### src/rtl/maze_pkg.sv
// Shared maze definitions: prober state encoding, probe direction order and cell encoding.
// Also used by the solver FSM.
package maze_pkg;

  typedef enum logic [2:0] {
    ST_IDLE,
    ST_READ,
    ST_SAMPLE,
    ST_WRITE,
    ST_DONE
  } state_e;

  localparam logic [1:0] DIR_UP    = 2'd0;
  localparam logic [1:0] DIR_RIGHT = 2'd1;
  localparam logic [1:0] DIR_DOWN  = 2'd2;
  localparam logic [1:0] DIR_LEFT  = 2'd3;

  localparam logic CELL_WALL = 1'b1;
  localparam logic CELL_FREE = 1'b0;

endpackage

### src/rtl/maze_neighbor_addr.sv
// Combinational neighbour address for one probe direction, plus a flag saying whether that
// neighbour lies inside the N x N maze. The flag is also cleared when the centre cell itself is off the maze.
module maze_neighbor_addr
  import maze_pkg::*;
#(
  parameter int N = 16,
  parameter int B = 4
) (
  input  logic [B-1:0] cur_x,
  input  logic [B-1:0] cur_y,
  input  logic [1:0]   dir,
  output logic [B-1:0] nx,
  output logic [B-1:0] ny,
  output logic         in_bounds
);

  // One extra bit so that N = 2^B can be represented.
  localparam logic [B:0] N_LIM  = (B+1)'(N);
  localparam logic [B:0] N_LAST = (B+1)'(N - 1);

  logic cur_ok;
  logic dir_ok;

  always_comb begin
    cur_ok = ({1'b0, cur_x} < N_LIM) && ({1'b0, cur_y} < N_LIM);
    nx     = cur_x;
    ny     = cur_y;
    dir_ok = 1'b0;
    case (dir)
      DIR_UP: begin
        nx     = cur_x - 1'b1;
        dir_ok = (cur_x != '0);
      end
      DIR_RIGHT: begin
        ny     = cur_y + 1'b1;
        dir_ok = ({1'b0, cur_y} != N_LAST);
      end
      DIR_DOWN: begin
        nx     = cur_x + 1'b1;
        dir_ok = ({1'b0, cur_x} != N_LAST);
      end
      default: begin
        ny     = cur_y - 1'b1;
        dir_ok = (cur_y != '0);
      end
    endcase
    in_bounds = dir_ok && cur_ok;
  end

endmodule

### src/rtl/maze_neighbor_prober.sv
// Maze memory initiator. It probes the four neighbours of a cell and returns an open-direction mask,
// or it writes one cell. Every memory pin is driven straight from a flop.
module maze_neighbor_prober
  import maze_pkg::*;
#(
  parameter int N = 16,
  parameter int B = 4
) (
  input  logic         clk,
  input  logic         rst_n,
  input  logic         start,
  input  logic         op,
  input  logic [B-1:0] cur_x,
  input  logic [B-1:0] cur_y,
  input  logic         mark_val,
  output logic         busy,
  output logic         done,
  output logic [3:0]   open_mask,
  output logic         mem_read,
  output logic         mem_write,
  output logic [B-1:0] mem_x,
  output logic [B-1:0] mem_y,
  output logic         mem_din,
  input  logic         mem_dout
);

  localparam logic [B:0] N_LIM = (B+1)'(N);

  state_e       state_q, state_d;
  logic [1:0]   dir_q, dir_d;
  logic [B-1:0] cx_q, cx_d, cy_q, cy_d;
  logic         inb_q, inb_d;
  logic [3:0]   mask_q, mask_d;
  logic         busy_q, busy_d, done_q, done_d;
  logic         rd_q, rd_d, wr_q, wr_d, din_q, din_d;
  logic [B-1:0] mx_q, mx_d, my_q, my_d;

  logic [B-1:0] a_x, a_y, nb_x, nb_y;
  logic [1:0]   a_dir;
  logic         nb_inb;
  logic         in_ok;

  // The next read address is registered on the same edge that raises mem_read. It is computed
  // from the live inputs while idle and from the latched cell once a probe is running.
  assign a_x   = (state_q == ST_IDLE) ? cur_x  : cx_q;
  assign a_y   = (state_q == ST_IDLE) ? cur_y  : cy_q;
  assign a_dir = (state_q == ST_IDLE) ? DIR_UP : dir_q + 2'd1;
  assign in_ok = ({1'b0, cur_x} < N_LIM) && ({1'b0, cur_y} < N_LIM);

  maze_neighbor_addr #(
    .N(N),
    .B(B)
  ) u_addr (
    .cur_x    (a_x),
    .cur_y    (a_y),
    .dir      (a_dir),
    .nx       (nb_x),
    .ny       (nb_y),
    .in_bounds(nb_inb)
  );

  always_comb begin
    state_d = state_q;
    dir_d   = dir_q;
    cx_d    = cx_q;
    cy_d    = cy_q;
    inb_d   = inb_q;
    mask_d  = mask_q;
    done_d  = 1'b0;
    rd_d    = 1'b0;
    wr_d    = 1'b0;
    din_d   = din_q;
    mx_d    = mx_q;
    my_d    = my_q;
    case (state_q)
      ST_IDLE: begin
        if (start) begin
          cx_d = cur_x;
          cy_d = cur_y;
          if (!op) begin
            state_d = ST_READ;
            dir_d   = DIR_UP;
            mask_d  = '0;
            inb_d   = nb_inb;
            rd_d    = nb_inb;
            mx_d    = nb_x;
            my_d    = nb_y;
          end else begin
            state_d = ST_WRITE;
            wr_d    = in_ok;
            mx_d    = cur_x;
            my_d    = cur_y;
            din_d   = mark_val;
          end
        end
      end
      ST_READ: state_d = ST_SAMPLE;
      ST_SAMPLE: begin
        mask_d[dir_q] = inb_q && (mem_dout == CELL_FREE);
        if (dir_q == DIR_LEFT) begin
          state_d = ST_DONE;
          done_d  = 1'b1;
        end else begin
          state_d = ST_READ;
          dir_d   = dir_q + 2'd1;
          inb_d   = nb_inb;
          rd_d    = nb_inb;
          mx_d    = nb_x;
          my_d    = nb_y;
        end
      end
      ST_WRITE: begin
        state_d = ST_DONE;
        done_d  = 1'b1;
      end
      default: state_d = ST_IDLE;
    endcase
    busy_d = (state_d != ST_IDLE);
  end

  always_ff @(posedge clk or negedge rst_n) begin
    if (!rst_n) begin
      state_q <= ST_IDLE;
      dir_q   <= '0;
      cx_q    <= '0;
      cy_q    <= '0;
      inb_q   <= 1'b0;
      mask_q  <= '0;
      busy_q  <= 1'b0;
      done_q  <= 1'b0;
      rd_q    <= 1'b0;
      wr_q    <= 1'b0;
      din_q   <= 1'b0;
      mx_q    <= '0;
      my_q    <= '0;
    end else begin
      state_q <= state_d;
      dir_q   <= dir_d;
      cx_q    <= cx_d;
      cy_q    <= cy_d;
      inb_q   <= inb_d;
      mask_q  <= mask_d;
      busy_q  <= busy_d;
      done_q  <= done_d;
      rd_q    <= rd_d;
      wr_q    <= wr_d;
      din_q   <= din_d;
      mx_q    <= mx_d;
      my_q    <= my_d;
    end
  end

  assign busy      = busy_q;
  assign done      = done_q;
  assign open_mask = mask_q;
  assign mem_read  = rd_q;
  assign mem_write = wr_q;
  assign mem_x     = mx_q;
  assign mem_y     = my_q;
  assign mem_din   = din_q;

endmodule

### config.mk
export PLATFORM = ihp-sg13g2
export DESIGN_NAME = maze_neighbor_prober
export DESIGN_NICKNAME = d
export VERILOG_FILES = /design/src/rtl/maze_pkg.sv /design/src/rtl/maze_neighbor_addr.sv /design/src/rtl/maze_neighbor_prober.sv
export SDC_FILE = /design/constraint.sdc
export NUM_CORES = 1
export LEC_CHECK = 0
export BUFFER_PORTS_ARGS = -buffer_cell sg13g2_buf_1
export CELL_PAD_IN_SITES_DETAIL_PLACEMENT = 0
export CELL_PAD_IN_SITES_GLOBAL_PLACEMENT = 1
export CORE_AREA = 20 20 105 108
export DETAILED_ROUTE_END_ITERATION = 12
export DIE_AREA = 0 0 125 128
export GPL_ROUTABILITY_DRIVEN = 0
export PLACE_DENSITY = 0.79
export RECOVER_POWER = 100
export SYNTH_ARGS = -nofsm -noshare
export SYNTH_HDL_FRONTEND = slang
export SYNTH_SLANG_ARGS = --single-unit
export TNS_END_PERCENT = 5
### constraint.sdc
create_clock -name clk -period 1.45 [get_ports clk]
set_input_delay 0.29 -clock clk [delete_from_list [all_inputs] [get_ports clk]]
set_output_delay 0.29 -clock clk [all_outputs]
set_load 0.01 [all_outputs]
[After elaboration in Yosys (flattened, before gate mapping)]
Index checks and enable logic that the tools add are counted.
Operators by class
  $lt $le $gt $ge: 2
  equal/unequal tests: 11
  muxes and demuxes: 41
  $add $sub $neg: 5
  bitwise logic cells: 1
  reduce and logical (&&, ||, !) cells: 14
Operators by type and width (count)
  4-bit two-way mux: 10
  4-bit one-hot mux with 2 select lines: 5
  3-bit one-hot mux with 4 select lines: 1
  1-bit two-way mux: 11
  2-bit two-way mux: 5
  3-bit AND reduction: 3
  4-bit by 1-bit adder with 4-bit output (second input constant): 2
  4-bit inequality test (second input constant): 2
  4-bit nonzero test: 2
  4-bit by 1-bit subtractor with 4-bit output (second input constant): 2
  3-bit by 2-bit equality test with 1-bit output (second input constant): 2
  3-bit two-way mux: 2
  2-bit inequality test (second input constant): 3
  1-bit one-hot mux with 2 select lines: 3
  4-bit bitwise mux: 1
  2-bit equality test (second input constant): 2
  2-bit one-hot mux with 2 select lines: 1
  4-bit AND reduction: 1
  3-bit by 1-bit equality test with 1-bit output (second input constant): 1
  3-bit logical NOT: 1
  2-bit by 3-bit < comparator with 1-bit output (second input constant): 1
  1-bit one-hot mux with 3 select lines: 1
  3-bit nonzero test: 1
  2-bit by 1-bit adder with 2-bit output (second input constant): 1
  other kinds (9): 10
Word-level totals
  logic and storage cells: 87
  bits of input ports: 14
  output and inout port bits: 17
  bits in registers: 31

[Logic depth before layout (Yosys ltp)]
Gate-level depths: netlist (run 1).
  word-level depth: 8
  mapped depth: 8

[Modules after synthesis]
A second synthesis (run 1) with hierarchy kept.
Second synthesis, totals
  cells, all modules: 147
  area total of the unflattened synthesis: 2919.4 µm²
Modules (own cells, without submodules)
  maze_neighbor_prober: instances 1, cells each 114, area each 2531.1 µm²
  maze_neighbor_addr: instances 1, cells each 33, area each 388.3 µm²

[Least setup slack after synthesis (run 1)]
No wires, ideal clock.
  path kind: input to register
  start point: in op
  end point: reg my_q[2], in the netlist mem_y[2]
  stages: 7
  path slack: 379 ps
  data required time: 1331 ps
  library setup time: 119 ps
  arrival time: 953 ps
  path through: buf_1 -> o21ai_1 -> and2_1 -> buf_2 -> and4_1 -> nor3_1 -> a21o_1
On the way
  word-level cells in the longest chain between the ends: 3
RTL lines
  from (decl): RTL line maze_neighbor_prober.sv:12  | input logic op,
  4-bit two-way mux: RTL line maze_neighbor_prober.sv:80  | if (!op) begin
  4-bit two-way mux: RTL line maze_neighbor_prober.sv:77  | if (start) begin
  4-bit one-hot mux with 2 select lines: RTL line maze_neighbor_prober.sv:75  | case (state_q)
  to (signal assigned): RTL line maze_neighbor_prober.sv:149  | my_q <= my_d;
  to (decl): RTL line maze_neighbor_prober.sv:36  | logic [B-1:0] mx_q, mx_d, my_q, my_d;
No other way between the ends. The select of a mux whose other input is x is not followed.
A chain may end at the register's enable or synchronous reset.

[Worst setup path in the final report (run 1)]
  start point: reg state_q[1]
  end point: reg din_q, in the netlist mem_din
On the way
  word-level cells in the longest chain between the ends: 2
RTL lines
  from (decl): RTL line maze_neighbor_prober.sv:29  | state_e state_q, state_d;
  from (signal assigned): RTL line maze_neighbor_prober.sv:137  | state_q <= state_d;
  3-bit logical NOT: RTL line maze_neighbor_prober.sv:75
  3-bit AND reduction (no source line)
  to (signal assigned): RTL line maze_neighbor_prober.sv:147  | din_q <= din_d;
  to (decl): RTL line maze_neighbor_prober.sv:35  | logic rd_q, rd_d, wr_q, wr_d, din_q, din_d;
No other way between the ends.

==> results.json, run 1 <==
{
  "outcome": "complete, no violations",
  "dieWidth_um": 125,
  "taps": 0,
  "crit_path_cell_trace": "inv_1 -> nand3_1 -> nor2_1 -> mux2_1",
  "core-area_um2": 7025,
  "grt.total_usage_pct": 5.663,
  "port_buffers": 30,
  "worst_slew_margin_rel_pct": 87.64,
  "synth.top_cell.area_share_pct": 47.76,
  "cts_tree": "done",
  "yosysTopAreaCell": "sg13g2_dfrbpq_1",
  "drive_above_1_share_pct": 4.255,
  "clock_sink_count": 30,
  "first_pass_iters": 4,
  "worst_setup_hold_path_clk_slew_ns": 0.03,
  "number_of_antenna_violations_at_the_first_check_in_global_routing": 0,
  "min_path_type": "in2reg",
  "clkLatencyLatePin_ns": 0.23,
  "die_area_um2": 16000,
  "crit_path_class": "reg2reg",
  "cp.depth": 4,
  "ys_top_cells_by_area": "sg13g2_dfrbpq_1 48%, sg13g2_o21ai_1 6.2%, sg13g2_mux2_1 5.9%, sg13g2_nor2_1 3.5%, sg13g2_a21oi_1 3.2%",
  "yosysWarningCount": 1,
  "layout-area-overhead-vs-synth_pct": 11.97,
  "grt_max_degree": 9,
  "critical_path.n_buffers_inverters": 1,
  "dpl.hpwl_um": 4738,
  "cts-root-buf": "sg13g2_buf_4",
  "synthesized_area_divided_by_synthesized_cell_count_um2": 16.28,
  "routed-via-count": 1459,
  "rows": 22,
  "fin_cells": 235,
  "worstMarginPinSlew_ns": 0.3100,
  "postRouteWirelength_um": 6097,
  "grt_pass1_vias": 1554,
  "postCtsResizedCells": 0,
  "rsz0062_at_grt": "no",
  "global_route.overflow_total": 0,
  "synthesized_instance_count": 189,
  "finalClockSkew_ns": 0.005016,
  "ir_drop_v": 0.007331,
  "cts_setup_buffers": 0,
  "total_negative_setup_slacks_ns": 0,
  "nFillCells": 447,
  "clock_tree.buffer_depth": 2,
  "depth_of_the_worst_hold_timing_path": 2,
  "totalPowerFinal_w": 0.003701,
  "r2r.worst_path.cells": 4,
  "critical_path.reg2reg.endpoint": "mem_din$_DFFE_PN0P_",
  "post-route-period-util_pct": 85.80,
  "initial_core_util_pct": 43.80,
  "max_freq_ghz": 0.8038,
  "grt_pass1_wl_um": 9748,
  "hold_path_startpoint": "mark_val",
  "wl_per_cell_um": 25.94,
  "syn-cell-area_um2": 3077,
  "synth.distinct_cells": 28,
  "cts_htree_levels": 3,
  "first_iter_violations": 123,
  "die_h_um": 128,
  "rrSetupSlack_ns": 0.21,
  "post-place-cells": 224,
  "hold_end": "mem_din$_DFFE_PN0P_",
  "hold_buffers": 0,
  "final.min_clock_period_ns": 1.244,
  "number_of_max_fanout_violations_in_the_final_report": 0,
  "crit_required_ns": 1.56,
  "cellLeakagePower_nw": 233.9,
  "final_net_count": 249,
  "hold_violation_count_in_the_final_report": 0,
  "timing.critical_path.slowest_cell_delay_ns": 0.31,
  "final-setup-viol-count": 0,
  "cp_slowest_cell": "sg13g2_nor2_1",
  "synth-seq-area-share_pct": 47.76,
  "critical_path.endpoint_type": "register",
  "ant_nets": 0,
  "io_pins": 31,
  "timing.critical_path.max_delay_family": "simple AND/OR/NAND/NOR gates",
  "diodes": 0,
  "slew_viol_final": 0,
  "synth-seq-cells": 30,
  "drt_drc_violations_left": 0,
  "syn-num-nets": 203,
  "routed_via_density": 6.209,
  "regToRegStartpoint": "state_q[1]$_DFF_PN0_",
  "setup.worst_path.start_class": "register",
  "crit_fanout": 8,
  "drv_cap": 0,
  "cts-buffers-inserted": 9,
  "power-per-cell-area_nw_per_um2": 1074,
  "crit_arrival_ns": 1.35
}
-- cell families after synthesis --
group                  Yosys count  share of synthesized area, %
AND/OR/NAND/NOR                 72                         21.23
buffers and inverters           20                         5.012
XOR/XNOR                         9                         4.246
multiplexers                    10                         5.897
AO/OA/AOI/OAI                   48                         15.85
flip-flops                      30                         47.76
-- registers in the layout (all words and copies together), names as in the netlist --
| signal | flops |
|---|---|
| mem_din | 1 |
| mem_y | 4 |
| open_mask | 4 |
| cy_q | 4 |
| inb_q | 1 |
| mem_x | 4 |
| state_q | 2 |
| cx_q | 4 |
| done | 1 |
| busy | 1 |
| mem_read | 1 |
| mem_write | 1 |
| dir_q | 2 |
-- cell usage in the layout, fill, tap and decap left out --
cell type	netlist	layout
sg13g2_a21o_1	7	7
sg13g2_a21oi_1	11	11
sg13g2_a221oi_1	3	3
sg13g2_a22oi_1	6	6
sg13g2_and2_1	8	8
sg13g2_and3_1	2	2
sg13g2_and4_1	2	2
sg13g2_buf_1	5	47
sg13g2_buf_4	2	9
sg13g2_dfrbpq_1	30	30
sg13g2_inv_1	8	10
sg13g2_mux2_1	10	10
sg13g2_nand2_1	8	8
sg13g2_nand2b_1	4	4
sg13g2_nand3_1	5	5
sg13g2_nand3b_1	3	3
sg13g2_nand4_1	1	1
sg13g2_nor2_1	15	16
sg13g2_nor2_2	2	1
sg13g2_nor2b_1	7	7
sg13g2_nor3_1	10	10
sg13g2_nor4_1	2	2
sg13g2_o21ai_1	21	21
sg13g2_or2_1	2	2
sg13g2_or3_1	1	1
sg13g2_xnor2_1	4	4
sg13g2_xor2_1	5	5
-- layer usage --
layer   wire, um  part of all wire (%)  vias up  GRT usage (%)
Metal2      3290                    54      664          14.51
Metal4       129                   2.1        0              0
Metal1         -                     -      771              -
Metal3      2677                    44       24          8.920
Metal5         0                     0        -              0
-- final cells by class --
type | instances | area [um2] | area share (%)
clock inverters | 2 | 10.89 | 0.3160
inverters | 8 | 43.55 | 1.264
clock buffers | 9 | 130.6 | 3.791
repair buffers | 47 | 341.1 | 9.900
multi-input cells | 139 | 1450 | 42.07
flip-flops and latches | 30 | 1470 | 42.65
-- synth_stat cells --
cell type / number
sg13g2_or3_1: 1
sg13g2_a21oi_1: 11
sg13g2_nor2_2: 2
sg13g2_nor4_1: 2
sg13g2_nand4_1: 1
sg13g2_nand3b_1: 3
sg13g2_and2_1: 8
sg13g2_buf_4: 2
sg13g2_xnor2_1: 4
sg13g2_mux2_1: 10
sg13g2_dfrbpq_1: 30
sg13g2_nor3_1: 10
sg13g2_o21ai_1: 21
sg13g2_nand3_1: 5
sg13g2_or2_1: 2
sg13g2_and4_1: 2
sg13g2_buf_2: 5
sg13g2_xor2_1: 5
sg13g2_inv_1: 8
sg13g2_nor2b_1: 7
sg13g2_nor2_1: 15
sg13g2_and3_1: 2
sg13g2_buf_1: 5
sg13g2_a221oi_1: 3
sg13g2_a21o_1: 7
sg13g2_a22oi_1: 6
sg13g2_nand2_1: 8
sg13g2_nand2b_1: 4
-- where the power goes --
group          internal [W]  switching (W)  total [W]
registers           0.00166       0.000227    0.00188
clock network      0.000230       0.000199   0.000430
logic              0.000645       0.000744    0.00139
total               0.00253        0.00117    0.00370
-- metrics by stage --
stage          cell area [um2]  utilization (%)  hold WS [ns]  setup slack (ns)
2_1_floorplan             3077                -        0.2864            0.3786
3_3_place_gp              3326            47.34        0.2834            0.2605
3_5_place_dp              3326            47.34        0.2877            0.2457
4_1_cts                   3467            49.35        0.2587            0.2204
5_1_grt                   3446            49.04        0.2429            0.1237
6_report                  3446            49.04        0.2639            0.2059
-- how the worst max path moves through the flow --
stage               slack (ns)                    to                  from
finish                    0.21   mem_din$_DFFE_PN0P_  state_q[1]$_DFF_PN0_
global route              0.12   mem_din$_DFFE_PN0P_  state_q[1]$_DFF_PN0_
CTS                       0.22  mem_x[2]$_DFFE_PN0P_  state_q[1]$_DFF_PN0_
detailed placement        0.25  mem_x[2]$_DFFE_PN0P_  state_q[1]$_DFF_PN0_
global placement          0.26  mem_x[2]$_DFFE_PN0P_  state_q[1]$_DFF_PN0_
floorplan                 0.38  mem_y[2]$_DFFE_PN0P_                    op
Note: power is estimated with default switching activity, not from simulation.
==> run 2, diff against run 1 <==
- ABC_AREA: default -> 1
- CELL_PAD_IN_SITES_GLOBAL_PLACEMENT: 1 -> 2
- CORE_AREA: 20 20 105 108 -> 20 20 116 119
- DIE_AREA: 0 0 125 128 -> 0 0 136 139
- SLEW_MARGIN: default -> 40
==> run 2 against run 1 <==
Against the previous run:
- sequential power is 4% lower
- cell area up 3.9%
- clock skew rose by 0.0014 ns
- clock power rose by 2%
- die area up 18%
- sequential share of layout area down 1.5 points
- worst hold slack got worse by 0.016 ns
- largest cell class unchanged
- combinational power increased by 29%
==> results.json, run 2 <==
{
  "outcome": "complete, no violations",
  "clkLatencyLatePin_ns": 0.23,
  "post-route-period-util_pct": 93.01,
  "syn-num-nets": 243,
  "synth-seq-cells": 30,
  "cts-root-buf": "sg13g2_buf_4",
  "worst_setup_hold_path_clk_slew_ns": 0.04,
  "synth.top_cell.area_share_pct": 46.85,
  "initial_core_util_pct": 34.75,
  "dpl.hpwl_um": 5157,
  "total_negative_setup_slacks_ns": 0,
  "die_area_um2": 18900,
  "slack_of_the_critical_path_ns": 0.1013,
  "core-area_um2": 9027,
  "synth.distinct_cells": 24,
  "ys_top_cells_by_area": "sg13g2_dfrbpq_1 47%, sg13g2_nand2_1 11%, sg13g2_o21ai_1 7.2%, sg13g2_a21oi_1 6.7%, sg13g2_inv_1 5.7%",
  "critical_path.reg2reg.endpoint": "mem_y[2]$_DFFE_PN0P_",
  "setup.worst_path.start_class": "register",
  "worstMarginPinSlew_ns": 0.3413,
  "finalClockSkew_ns": 0.006448,
  "rsz0062_at_grt": "no",
  "ant_nets": 0,
  "r2r.worst_path.cells": 11,
  "hold_path_startpoint": "mark_val",
  "worst_slew_margin_rel_pct": 86.39,
  "totalPowerFinal_w": 0.004040,
  "synthesized_area_divided_by_synthesized_cell_count_um2": 13.70,
  "max_freq_ghz": 0.7415,
  "layout-area-overhead-vs-synth_pct": 14.11,
  "fin_cells": 285,
  "dieWidth_um": 136,
  "yosysWarningCount": 1,
  "drt_drc_violations_left": 0,
  "syn-cell-area_um2": 3137,
  "clock_sink_count": 30,
  "slew_viol_final": 0,
  "cellLeakagePower_nw": 345.5,
  "io_pins": 31,
  "crit_arrival_ns": 1.44,
  "pre_cts_ws_ns": 0.1030,
  "hold_violation_count_in_the_final_report": 0,
  "ir_drop_v": 0.01335,
  "cts_htree_levels": 3,
  "crit_required_ns": 1.55,
  "final_common_cell": "sg13g2_buf_1",
  "rrSetupSlack_ns": 0.10,
  "wl_per_cell_um": 22.73,
  "final_net_count": 299,
  "taps": 0,
  "synthFlopType": "sg13g2_dfrbpq_1",
  "metal3_length_um": 2964,
  "hold_end": "mem_din$_DFFE_PN0P_",
  "power-per-cell-area_nw_per_um2": 1129,
  "synth-seq-area-share_pct": 46.85,
  "routed-via-count": 1582,
  "yosysTopAreaCell": "sg13g2_dfrbpq_1",
  "grt_max_degree": 9,
  "first_pass_iters": 4,
  "port_buffers": 30,
  "first_iter_violations": 34,
  "layout.cells.most_common_list": "50 x sg13g2_buf_1, 49 x sg13g2_nand2_1, 35 x sg13g2_inv_1",
  "metal4RoutedLength_um": 159,
  "grt.total_usage_pct": 5.062,
  "regToRegStartpoint": "state_q[1]$_DFF_PN0_",
  "cts_tree": "done",
  "crit_fanout": 7,
  "synth_most_common_cell": "sg13g2_nand2_1",
  "global_route.overflow_total": 0,
  "number_of_max_fanout_violations_in_the_final_report": 0,
  "finish.utilization_pct": 39.66,
  "depth_of_the_worst_hold_timing_path": 2,
  "grt_pass1_wl_um": 10300,
  "clock_tree.buffer_depth": 2,
  "crit_path_class": "reg2reg",
  "hold_buffers": 0,
  "number_of_antenna_violations_at_the_first_check_in_global_routing": 0,
  "synth.top_cells.by_count": "48 x sg13g2_nand2_1, 33 x sg13g2_inv_1, 30 x sg13g2_dfrbpq_1",
  "metal2Wirelength_um": 3354,
  "grt_pass1_vias": 1641,
  "critical_path.endpoint_type": "register",
  "rows": 25,
  "routed_via_density": 5.551,
  "drv_cap": 0,
  "min_path_type": "in2reg",
  "final.min_clock_period_ns": 1.349,
  "post-place-cells": 272,
  "diodes": 0,
  "die_h_um": 139,
  "final-setup-viol-count": 0,
  "drive_above_1_share_pct": 6.667,
  "synthesized_instance_count": 229,
  "postRouteWirelength_um": 6479,
  "cts-buffers-inserted": 9
}
## run 2: changes by cell type after synthesis, sizes merged, moves of 4 or more
cell and delta:
nand2 +43, inv +27, a21oi +12, nand3 +10, and2 -8, nor2 +8, buf -7, mux2 -7
nor2b -7, nor3 -7, a21o -6, a22oi -4, o21ai +4
## run 2: kinds of logic after synthesis
| family | count (synthesis) | synth area share [%] |
|---|---|---|
| AO/OA/AOI/OAI | 51 | 14.98 |
| XOR/XNOR | 5 | 2.314 |
| buffers and inverters | 40 | 8.329 |
| flip-flops | 30 | 46.85 |
| multiplexers | 3 | 1.735 |
| AND/OR/NAND/NOR | 100 | 25.80 |
## run 2: per-stage QoR
step	hold WS (ns)	cell area (um2)
2_1_floorplan	0.2745	3137
3_3_place_gp	0.2788	3426
3_5_place_dp	0.2813	3426
4_1_cts	0.2382	3567
5_1_grt	0.2281	3580
6_report	0.2475	3580
## run 2: final cells by class
| cell class | instances | area (um2) |
|---|---|---|
| sequential | 30 | 1471 |
| clock buffer | 9 | 130.6 |
| timing repair buffer | 50 | 362.9 |
| clock inverter | 2 | 10.89 |
| fill | 615 | 5447 |
| multi-input combinational | 159 | 1403 |
| inverter | 35 | 201.4 |
## run 2: where the power goes
part / switching, W / total (W) / internal (W)
sequential: 0.000151 / 0.00181 / 0.00166
clock: 0.000209 / 0.000440 / 0.000230
combinational: 0.00112 / 0.00179 / 0.000672
total: 0.00148 / 0.00404 / 0.00256
## run 2: timing repair
action	in CTS	in global routing
gates resized for setup	0	1
setup endpoints to repair	0	2
setup buffers	0	2
## run 2: worst max-delay path by stage
stage,end,startpoint,depth (start not counted),slack (ns)
finish,mem_y[2]$_DFFE_PN0P_,state_q[1]$_DFF_PN0_,11,0.10
global route,mem_y[2]$_DFFE_PN0P_,done$_DFF_PN0_,10,0.002
global placement,mem_y[3]$_DFFE_PN0P_,state_q[0]$_DFF_PN0_,13,0.08
floorplan,inb_q$_DFFE_PN0P_,done$_DFF_PN0_,11,0.23
CTS,mem_y[3]$_DFFE_PN0P_,state_q[0]$_DFF_PN0_,13,0.09
detailed placement,mem_y[3]$_DFFE_PN0P_,state_q[0]$_DFF_PN0_,13,0.10
## run 2: critical path, cell delays in order (launching register included)
cell and delay, ns:
sg13g2_dfrbpq_1 0.24, sg13g2_inv_4 0.06, sg13g2_nand2_2 0.07, sg13g2_buf_1 0.11, sg13g2_nand2_1 0.13, sg13g2_nor2_1 0.10
sg13g2_o21ai_1 0.10, sg13g2_buf_1 0.09, sg13g2_xnor2_1 0.09, sg13g2_o21ai_1 0.10, sg13g2_nand2_1 0.07, sg13g2_o21ai_1 0.05
## run 2: routing by layer
metal,global-route usage (%),share of wire (%),vias to the layer above
Metal1,-,-,878
Metal5,0,0,-
Metal4,0.1458,2.5,0
Metal2,11.76,52,681
Metal3,8.629,46,23
==> run 3, diff against run 2 <==
- PLACE_DENSITY: 0.79 -> default
- PLACE_DENSITY_LB_ADDON: default -> 0.1
==> run 3 against run 2 <==
Against the previous run:
- non-clock buffer count rose by 11
- global-route usage shrank 0.059 points
- sequential share of layout area shrank 1.2 points
- via count grew 3.2%
- clock skew fell by 0.0028 ns
- routed wire length rose by 2.2%
- combinational power increased by 8%
- die area unchanged
- first-iteration DRC count grew 91%
==> results.json, run 3 (same netlist as run 2, synthesis figures left out) <==
{
  "worst_setup_hold_path_clk_slew_ns": 0.04,
  "postRouteWirelength_um": 6621,
  "dpl.hpwl_um": 5273,
  "crit_required_ns": 1.54,
  "routed-via-count": 1633,
  "ant_nets": 0,
  "cellLeakagePower_nw": 341.9,
  "cp_slowest_cell": "sg13g2_dfrbpq_1",
  "rsz0062_at_grt": "yes",
  "drive_above_1_share_pct": 8.784,
  "hold-worst-slack_ns": 0.2621,
  "power.net_switching_w": 0.001529,
  "port_buffers": 30,
  "layout.cells.most_common_list": "55 x sg13g2_buf_1, 47 x sg13g2_nand2_1, 35 x sg13g2_inv_1",
  "core-area_um2": 9027,
  "die_area_um2": 18900,
  "wl_per_cell_um": 22.37,
  "grt_max_degree": 9,
  "grt.total_usage_pct": 5.002,
  "drv_cap": 0,
  "timing.critical_path.slowest_cell_delay_ns": 0.22,
  "metal3_length_um": 3203,
  "clkLatencyLatePin_ns": 0.22,
  "slew_viol_final": 0,
  "hold_buffers": 0,
  "crit_fanout": 7,
  "layout-area-overhead-vs-synth_pct": 17.35,
  "global_route.overflow_total": 0,
  "crit_arrival_ns": 1.45,
  "grt_pass1_wl_um": 10270,
  "regToRegStartpoint": "state_q[0]$_DFF_PN0_",
  "taps": 0,
  "die_h_um": 139,
  "p_sw_share_pct": 36.69,
  "cts-buffers-inserted": 9,
  "crit_path_frequent_cell": "sg13g2_o21ai_1",
  "crit_path_cell_trace": "nor2_2 -> nand2_2 -> buf_2 -> o21ai_1 -> buf_2 -> xor2_1 -> xnor2_1 -> o21ai_1 -> nand2_1 -> o21ai_1",
  "min_path_type": "in2reg",
  "nFillCells": 600,
  "clock_tree.buffer_depth": 2,
  "power-per-cell-area_nw_per_um2": 1132,
  "number_of_antenna_violations_at_the_first_check_in_global_routing": 0,
  "seq_power_share_pct": 43.1,
  "critical_path.endpoint_type": "register",
  "drt_drc_violations_left": 0,
  "cts_tree": "done",
  "internal_power_w": 0.002638,
  "rows": 25,
  "final_net_count": 310,
  "hold_path_startpoint": "mark_val",
  "first_iter_violations": 65,
  "power.combinational.fraction_pct": 46.4,
  "max_freq_ghz": 0.7377,
  "io_pins": 31,
  "first_pass_iters": 4,
  "metal2Wirelength_um": 3372,
  "number_of_max_fanout_violations_in_the_final_report": 0,
  "ir_drop_v": 0.006276,
  "finalClockSkew_ns": 0.003606,
  "cts_htree_levels": 3,
  "grt_pass1_vias": 1709,
  "final_common_cell": "sg13g2_buf_1",
  "final.min_clock_period_ns": 1.356,
  "worstMarginPinSlew_ns": 0.2538,
  "initial_core_util_pct": 34.75,
  "worstSetupStartpoint": "state_q[0]$_DFF_PN0_",
  "routed_via_density": 5.517,
  "clock_network_fraction_of_total_power_pct": 10.5,
  "dieWidth_um": 136,
  "setup.worst_path.start_class": "register",
  "metal4RoutedLength_um": 45,
  "post-route-period-util_pct": 93.49,
  "clock_sink_count": 30,
  "final-setup-viol-count": 0,
  "outcome": "complete, no violations",
  "diodes": 0,
  "hold_violation_count_in_the_final_report": 0,
  "multi_input_area_um2": 1410,
  "cts-root-buf": "sg13g2_buf_4",
  "worst_slew_margin_rel_pct": 89.88,
  "crit_path_class": "reg2reg",
  "regArea_um2": 1470,
  "finish.utilization_pct": 40.78
}
## run 3: changes by cell type in the layout (fill, tap and decap cells not counted), sizes merged
cell	change
buf	+11
## run 3: final timing paths
kind / endpoint / depth (start not counted) / slack, ns
worst max register to register: mem_y[2]$_DFFE_PN0P_ / 10 / 0.09
worst min register to register: open_mask[1]$_DFFE_PN0P_ / 2 / 0.29
min in group asynchronous: cy_q[2]$_DFFE_PN0P_ / 1 / 0.42
max in group asynchronous: open_mask[1]$_DFFE_PN0P_ / 3 / 0.51
worst min-delay path: mem_din$_DFFE_PN0P_ / 2 / 0.26
worst max-delay path: mem_y[2]$_DFFE_PN0P_ / 10 / 0.09
## run 3: repair_timing
item,4_1_cts,5_1_grt
resized for setup,0,2
setup buffers,0,7
endpoints found under the setup margin,0,11
## run 3: layer usage
layer	global-route usage (%)	vias to the layer above	share of wire, %
Metal1	-	891	-
Metal2	10.94	731	51
Metal3	9.187	11	48
Metal4	0	0	0.68
Metal5	0	-	0
## run 3: power by group through the flow
| stage | Sequential [W] | Combinational, W | Clock (W) |
|---|---|---|---|
| final | 0.00180 | 0.00193 | 0.000437 |
| after detailed placement | 0.00182 | 0.00186 | 0 |
| after floorplan | 0.00182 | 0.00130 | 0 |
| after CTS | 0.00180 | 0.00188 | 0.000455 |
| after global placement | 0.00182 | 0.00188 | 0 |
| after global routing | 0.00183 | 0.00218 | 0.000495 |
## run 3: metrics by stage
step | power (W) | setup TNS (ns) | setup slack (ns) | cell area, um2 | cells
after floorplan | 0.003117 | 0 | 0.2328 | 3137 | 229
after global placement | 0.003696 | 0 | 0.09550 | 3511 | 278
after detailed placement | 0.003676 | 0 | 0.04889 | 3511 | 278
after CTS | 0.004134 | 0 | 0.02872 | 3652 | 289
after global routing | 0.004506 | -0.02076 | -0.01067 | 3681 | 296
final | 0.004167 | 0 | 0.09446 | 3681 | 296
## run 3: area by class of cell
type	instances	area share [%]
Inverter	35	5.471
Clock inverter	2	0.2957
Clock buffer	9	3.549
Multi-Input combinational cell	159	38.29
Sequential cell	30	39.92
Timing Repair Buffer	61	12.47
## run 3: worst max-delay path: cells and delay by family, from the launching register on
family / cells / cell delay (ns)
compound gates: 3 / 0.27
xor+xnor: 2 / 0.20
buf+inv: 2 / 0.26
flops: 1 / 0.22
simple gates: 3 / 0.28
